**src/rtl/result_uart_reporter_pkg.sv**
```systemverilog
`timescale 1ns/1ps
`default_nettype none
// +--------------------------------------------------------------------------+
// | Module   : result_uart_reporter_pkg                                      |
// | Brief    : Shared host-link constants, FSM states and frame byte mux.    |
// | Revision : 1.0 - initial release                                         |
// +--------------------------------------------------------------------------+
package result_uart_reporter_pkg;

    localparam int          c_FRAME_BYTES   = 10;
    localparam int          c_BITS_PER_BYTE = 10;
    localparam logic [7:0]  c_HEADER        = 8'hA5;

    typedef enum logic [1:0] {
        ST_IDLE = 2'd0,
        ST_LOAD = 2'd1,
        ST_SEND = 2'd2,
        ST_DONE = 2'd3
    } state_t;

    // Snapshot layout is {r4, r3, r2, r1}; frame index 1..8 walks the words high byte first.
    function automatic logic [7:0] frame_byte(input logic [47:0] snap, input logic [3:0] idx);
        logic [7:0] b;
        b = 8'h00;
        case (idx)
            4'd1:    b = {4'h0, snap[11:8]};
            4'd2:    b = snap[7:0];
            4'd3:    b = {4'h0, snap[23:20]};
            4'd4:    b = snap[19:12];
            4'd5:    b = {4'h0, snap[35:32]};
            4'd6:    b = snap[31:24];
            4'd7:    b = {4'h0, snap[47:44]};
            4'd8:    b = snap[43:36];
            default: b = 8'h00;
        endcase
        return b;
    endfunction

endpackage
`default_nettype wire

```
**src/rtl/result_uart_reporter_uart_tx_byte.sv**
```systemverilog
`timescale 1ns/1ps
`default_nettype none
// +--------------------------------------------------------------------------+
// | Module   : uart_tx_byte                                                  |
// | Brief    : 8N1 byte serialiser; ready also covers the final stop cycle   |
// |            so a new byte can follow with no idle gap.                    |
// | Revision : 1.0 - initial release                                         |
// +--------------------------------------------------------------------------+
module uart_tx_byte
    import result_uart_reporter_pkg::*;
#(
    parameter int CLKS_PER_BIT = 868
) (
    input  logic       clk,
    input  logic       rst,
    input  logic       start,
    input  logic [7:0] data,
    output logic       tx,
    output logic       ready
);

    localparam int                  c_BAUD_W   = $clog2(CLKS_PER_BIT);
    localparam logic [c_BAUD_W-1:0] c_BAUD_MAX = c_BAUD_W'(CLKS_PER_BIT - 1);
    localparam logic [3:0]          c_LAST_BIT = 4'(c_BITS_PER_BYTE - 1);

    logic                r_busy;
    logic                r_tx;
    logic [c_BAUD_W-1:0] r_baud;
    logic [3:0]          r_bit_idx;
    logic [8:0]          r_shift;
    logic                w_last_cycle;

    assign w_last_cycle = r_busy && (r_bit_idx == c_LAST_BIT) && (r_baud == c_BAUD_MAX);
    assign ready        = !r_busy || w_last_cycle;
    assign tx           = r_tx;

    always_ff @(posedge clk or posedge rst) begin
        if (rst) begin
            r_busy    <= 1'b0;
            r_tx      <= 1'b1;
            r_baud    <= '0;
            r_bit_idx <= '0;
            r_shift   <= '1;
        end else if (start && ready) begin
            // Start bit goes out directly; shift holds data then the stop bit.
            r_busy    <= 1'b1;
            r_tx      <= 1'b0;
            r_baud    <= '0;
            r_bit_idx <= '0;
            r_shift   <= {1'b1, data};
        end else if (r_busy) begin
            if (r_baud == c_BAUD_MAX) begin
                r_baud <= '0;
                if (r_bit_idx == c_LAST_BIT) begin
                    r_busy    <= 1'b0;
                    r_tx      <= 1'b1;
                    r_bit_idx <= '0;
                end else begin
                    r_bit_idx <= r_bit_idx + 4'd1;
                    r_tx      <= r_shift[0];
                    r_shift   <= {1'b1, r_shift[8:1]};
                end
            end else begin
                r_baud <= r_baud + 1'b1;
            end
        end
    end

endmodule
`default_nettype wire

```
**src/rtl/result_uart_reporter.sv**
```systemverilog
`timescale 1ns/1ps
`default_nettype none
// +--------------------------------------------------------------------------+
// | Module   : result_uart_reporter                                          |
// | Brief    : On end_process rising, snapshots r1..r4 and sends a framed    |
// |            UART packet: A5, 8 data bytes, XOR checksum.                  |
// | Revision : 1.0 - initial release                                         |
// +--------------------------------------------------------------------------+
module result_uart_reporter
    import result_uart_reporter_pkg::*;
#(
    parameter int         CLKS_PER_BIT = 868,
    parameter int         WORD_W       = 12,
    parameter logic [7:0] HEADER       = c_HEADER
) (
    input  logic              clk,
    input  logic              rst,
    input  logic              end_process,
    input  logic [WORD_W-1:0] r1,
    input  logic [WORD_W-1:0] r2,
    input  logic [WORD_W-1:0] r3,
    input  logic [WORD_W-1:0] r4,
    output logic              tx,
    output logic              busy,
    output logic              done
);

    localparam logic [3:0] c_CSUM_IDX = 4'(c_FRAME_BYTES - 1);
    localparam logic [3:0] c_END_IDX  = 4'(c_FRAME_BYTES);

    state_t            r_state;
    state_t            w_state_nxt;
    logic              r_ep_q;
    logic [4*WORD_W-1:0] r_snap;
    logic [3:0]        r_idx;
    logic [7:0]        r_csum;
    logic [7:0]        r_pend;
    logic              w_start;
    logic              w_tx_start;
    logic [7:0]        w_tx_data;
    logic              w_tx_ready;
    logic [7:0]        w_byte;

    assign busy    = (r_state != ST_IDLE);
    assign done    = (r_state == ST_DONE);
    assign w_start = end_process && !r_ep_q && !busy;
    assign w_byte  = frame_byte(r_snap, r_idx);

    always_ff @(posedge clk or posedge rst) begin
        if (rst) begin
            r_state <= ST_IDLE;
        end else begin
            r_state <= w_state_nxt;
        end
    end

    // The header is handed to the serialiser on the detect edge itself so tx
    // falls together with busy; the LOAD/SEND loop then covers bytes 1..9.
    always_comb begin
        w_state_nxt = r_state;
        w_tx_start  = 1'b0;
        w_tx_data   = r_pend;
        case (r_state)
            ST_IDLE: begin
                if (w_start) begin
                    w_tx_start  = 1'b1;
                    w_tx_data   = HEADER;
                    w_state_nxt = ST_LOAD;
                end
            end
            ST_LOAD: w_state_nxt = ST_SEND;
            ST_SEND: begin
                if (w_tx_ready) begin
                    if (r_idx == c_END_IDX) begin
                        w_state_nxt = ST_DONE;
                    end else begin
                        w_tx_start  = 1'b1;
                        w_state_nxt = (r_idx == c_CSUM_IDX) ? ST_SEND : ST_LOAD;
                    end
                end
            end
            ST_DONE: w_state_nxt = ST_IDLE;
            default: w_state_nxt = ST_IDLE;
        endcase
    end

    always_ff @(posedge clk or posedge rst) begin
        if (rst) begin
            r_ep_q <= 1'b0;
            r_snap <= '0;
            r_idx  <= '0;
            r_csum <= '0;
            r_pend <= '0;
        end else begin
            r_ep_q <= end_process;
            case (r_state)
                ST_IDLE: begin
                    r_idx  <= '0;
                    r_csum <= '0;
                    if (w_start) begin
                        r_snap <= {r4, r3, r2, r1};
                        r_idx  <= 4'd1;
                    end
                end
                ST_LOAD: begin
                    if (r_idx == c_CSUM_IDX) begin
                        r_pend <= r_csum;
                    end else begin
                        r_pend <= w_byte;
                        r_csum <= r_csum ^ w_byte;
                    end
                end
                ST_SEND: begin
                    if (w_tx_start) begin
                        r_idx <= r_idx + 4'd1;
                    end
                end
                default: ;
            endcase
        end
    end

    uart_tx_byte #(
        .CLKS_PER_BIT (CLKS_PER_BIT)
    ) u_tx (
        .clk   (clk),
        .rst   (rst),
        .start (w_tx_start),
        .data  (w_tx_data),
        .tx    (tx),
        .ready (w_tx_ready)
    );

endmodule
`default_nettype wire

```
**config.mk**
```make
export PLATFORM = ihp-sg13g2
export DESIGN_NAME = result_uart_reporter
export DESIGN_NICKNAME = d
export VERILOG_FILES = /design/src/rtl/result_uart_reporter_pkg.sv /design/src/rtl/result_uart_reporter_uart_tx_byte.sv /design/src/rtl/result_uart_reporter.sv
export SDC_FILE = /design/constraint.sdc
export NUM_CORES = 1
export LEC_CHECK = 0
export ABC_AREA = 1
export BUFFER_PORTS_ARGS = -buffer_cell sg13g2_buf_2
export CORE_MARGIN = 35
export CORE_UTILIZATION = 30
export DETAILED_ROUTE_END_ITERATION = 8
export PLACE_DENSITY = 0.46
export SYNTH_ARGS = -nofsm -noshare
export SYNTH_HDL_FRONTEND = slang
export SYNTH_SLANG_ARGS = --single-unit
```
**constraint.sdc**
```tcl
create_clock -name clk -period 5.34 [get_ports clk]
set_input_delay 1.335 -clock clk [delete_from_list [all_inputs] [get_ports clk]]
set_output_delay 1.335 -clock clk [all_outputs]
set_load 0.02 [all_outputs]
```
==> impl_metrics.csv <==
group,metric,value,unit
status,outcome,"finished with violations",
clocking,cts_root_buf,"buf_8",
route,drtPass1Iterations,4,
floorplanning,ios,54,
power,ir_drop,2.14,mV
floorplanning,coreArea,0.0271,mm2
worst_setup_path,cpMostUsedCell,"buf_1",
placed_design,dpl.hpwl,13600,um
hold_path,hold_class,"reg2reg",
logic_synthesis,synth-main-ff-cell,"dfrbpq_1",
logic_synthesis,syn_nets,585,
placed_design,io_buffers,53,
worst_setup_path,cp_cell_sequence,"buf_2 -> and3_1 -> buf_1 -> buf_1 -> buf_1 -> buf_1 -> buf_1 -> buf_1 -> mux2_1",
global_route,grt_pass1_wl,26200,um
logic_synthesis,ys_types,29,
timing,fin_skew,0.00920,ns
logic_synthesis,syn_area,0.00835,mm2
timing,rsz0062_at_grt,"no",
timing,slew-limit-headroom,85.8,%
global_route,grt_usage,4.24,%
clocking,cts_max_level,4,
worst_setup_path,end_kind,"register",
worst_setup_path,slowest_delay,0.20,ns
logic_synthesis,syn_inst,534,
route,viasPerCell,5.89,
finish,final_core_util,35.8,%
clocking,cts_resized,0,
logic_synthesis,syn_avg_cell_area,15.6,um2
route,num_vias,3676,
worst_setup_path,ff2ff_setup_slack,3.35,ns
timing,hold_ws,0.290,ns
placed_design,dpl_cell_area,0.00894,mm2
clocking,clock-sinks,95,
worst_setup_path,reg2reg_depth,9,
worst_setup_path,critPathCapture,"r_snap[30]$_DFFE_PP0P_",
finish,drive_gt1_share,12.8,%
finish,multi_input_area,0.00311,mm2
floorplanning,well_tap_count,0,
floorplanning,start_util,30.8,%
clocking,postCtsSetupBuffers,0,
worst_setup_path,critPathArrivalTime,2.83,ns
status,failed_checks,"fanout limit",
timing,tightest_slew,0.357,ns
logic_synthesis,yosys_warnings,1,
logic_synthesis,yosysSeqAreaShare,55.8,%
timing,fmax,377,MHz
finish,area_growth,16.2,%
finish,final_area,0.00970,mm2
clocking,clockBufferDepth,2,
timing,drv_fanout,1,
worst_setup_path,crit_slowest_cell,"buf_1",
placed_design,gp_congestion,0.520,
route,drt-total-wl,17200,um
flow_run,cap_violations,0,
finish,antenna_cells,0,
worst_setup_path,setup.worst_path.class,"in2reg",
worst_setup_path,path_max_fanout,8,
worst_setup_path,required,5.52,ns
route,wl_per_cell,27.5,um
worst_setup_path,cp.depth,9,
floorplanning,die_x,237,um
clocking,cts-hold-fix-buffers,0,
worst_setup_path,critPathLaunchType,"primary input",
finish,fillers,1766,
floorplanning,die_h,237,um
worst_setup_path,crit_family,"buffers and inverters",
finish,finalNetCount,676,
worst_setup_path,path_buf_inv,7,
clocking,cts_tree,"built",
global_route,overflow,0,
route,ant_nets,0,
global_route,grt_pass1_vias,3911,
power,powerDensity,165,mW/mm2
timing,setup_tns,0,ns
timing,maxSlewViolCount,0,
floorplanning,die-area,0.0561,mm2
worst_setup_path,r2r_start,"r_state[1]$_DFFE_PP0P_",
timing,final-setup-viol-count,0,
global_route,grt_max_degree,17,
clocking,cts_made_buffers,17,
global_route,antenna_found_initial,0,
floorplanning,rows,43,
timing,period_needed,2.65,ns
timing,min_period_over_period,49.6,%
worst_setup_path,crit_start,"end_process",
power,p_leak,1130,nW
finish,regArea,0.00465,mm2
clocking,path_clk_slew,0.03,ns
logic_synthesis,synth_seq_cells,95,
route,drt_iter0_drc,139,
worst_setup_path,r2r-end,"r_snap[30]$_DFFE_PP0P_",
timing,hold_violations,0,
route,drc_errors,0,
clocking,clock_latency,0.30,ns
worst reg2reg max path, delay by kind of cell (launching register included):
| kind | cells | stage delay [ns] |
|---|---|---|
| buf+inv | 6 | 1.10 |
| mux | 1 | 0.19 |
| simple gates | 2 | 0.37 |
| flops | 1 | 0.22 |
flip-flops by register name (all words and copies together) (netlist names):
| register | cells |
|---|---|
| r_csum | 8 |
| r_ep_q | 1 |
| r_idx | 4 |
| r_pend | 8 |
| r_snap | 48 |
| r_state | 2 |
| u_tx.r_baud | 10 |
| u_tx.r_bit_idx | 4 |
| u_tx.r_busy | 1 |
| u_tx.r_shift | 8 |
| u_tx.tx | 1 |
per-stage QoR:
step	std cells	setup slack, ns	power [W]
6_report	624	2.69	0.00160
5_1_grt	624	2.53	0.00164
4_1_cts	624	2.67	0.00162
3_5_place_dp	606	2.35	0.000950
3_3_place_gp	606	2.39	0.000949
2_1_floorplan	534	2.16	0.000935
cells by family (layout without fill, tap and decap cells):
| logic type | after synthesis | after routing | share of synthesized area, % |
|---|---|---|---|
| simple gates | 210 | 210 | 19.9 |
| compound gates | 109 | 109 | 12.4 |
| buf+inv | 96 | 186 | 6.96 |
| flops | 95 | 95 | 55.8 |
| mux | 18 | 18 | 3.91 |
| xor+xnor | 6 | 6 | 1.04 |
cell usage in the layout, fill, tap and decap left out, types with 2 or more instances in the layout:
| cell type | n |
|---|---|
| nand4_1 | 3 |
| and3_1 | 2 |
| nand2_1 | 114 |
| nor2_2 | 2 |
| buf_16 | 16 |
| nand3_1 | 18 |
| o21ai_1 | 55 |
| dfrbpq_1 | 95 |
| mux2_1 | 18 |
| a21oi_1 | 31 |
| nand2_2 | 3 |
| nor2_1 | 40 |
| buf_1 | 36 |
| nor2b_1 | 7 |
| and2_1 | 3 |
| nand2b_1 | 4 |
| inv_2 | 2 |
| buf_2 | 53 |
| nor3_1 | 10 |
| xnor2_1 | 5 |
| a22oi_1 | 21 |
| inv_1 | 78 |
report_power, final:
group | internal [W] | switching (W) | total, W
combinational | 0.0000108 | 0.0000133 | 0.0000241
sequential | 0.000917 | 0.0000000520 | 0.000917
clock | 0.000449 | 0.000212 | 0.000662
cells in the mapped netlist (3+ instances only):
cell | number | area share [%]
a22oi_1 | 21 | 2.7
o21ai_1 | 55 | 6.0
a21oi_1 | 31 | 3.4
mux2_1 | 18 | 3.9
nand2b_1 | 4 | 0.43
buf_2 | 5 | 0.54
nor3_1 | 10 | 1.1
dfrbpq_1 | 95 | 56
inv_1 | 77 | 5.0
and2_1 | 3 | 0.33
nand4_1 | 3 | 0.39
buf_1 | 10 | 0.87
nor2_1 | 40 | 3.5
xnor2_1 | 5 | 0.87
nor2b_1 | 7 | 0.76
nand3_1 | 18 | 2.0
nand2_2 | 3 | 0.39
nand2_1 | 114 | 9.9
area by class of cell:
| cell class | instances | share of cell area, % |
|---|---|---|
| clock buffers | 17 | 7.73 |
| multi-input cells | 343 | 32.1 |
| repair buffers | 89 | 7.65 |
| flip-flops and latches | 95 | 48.0 |
| inverters | 79 | 4.47 |
| clock inverters | 1 | 0.0561 |
worst min path at each step:
stage | start | cells after the start | slack, ns | endpoint
2_1_floorplan | r_csum[4]$_DFFE_PP0P_ | 1 | 0.26 | r_csum[4]$_DFFE_PP0P_
3_3_place_gp | r_csum[4]$_DFFE_PP0P_ | 1 | 0.28 | r_csum[4]$_DFFE_PP0P_
3_5_place_dp | r_csum[4]$_DFFE_PP0P_ | 1 | 0.28 | r_csum[4]$_DFFE_PP0P_
4_1_cts | r_csum[4]$_DFFE_PP0P_ | 1 | 0.29 | r_csum[4]$_DFFE_PP0P_
5_1_grt | u_tx.r_shift[4]$_DFFE_PP1P_ | 2 | 0.30 | u_tx.r_shift[4]$_DFFE_PP1P_
6_report | r_csum[7]$_DFFE_PP0P_ | 1 | 0.29 | r_csum[7]$_DFFE_PP0P_
metal layers:
metal	track usage, %	up-vias	wire length, um
Metal5	0	-	0
Metal4	0.0156	0	311
Metal3	7.24	35	8030
Metal2	9.97	1660	8830
Metal1	-	1981	-
Note: power is estimated with default switching activity, not from simulation.
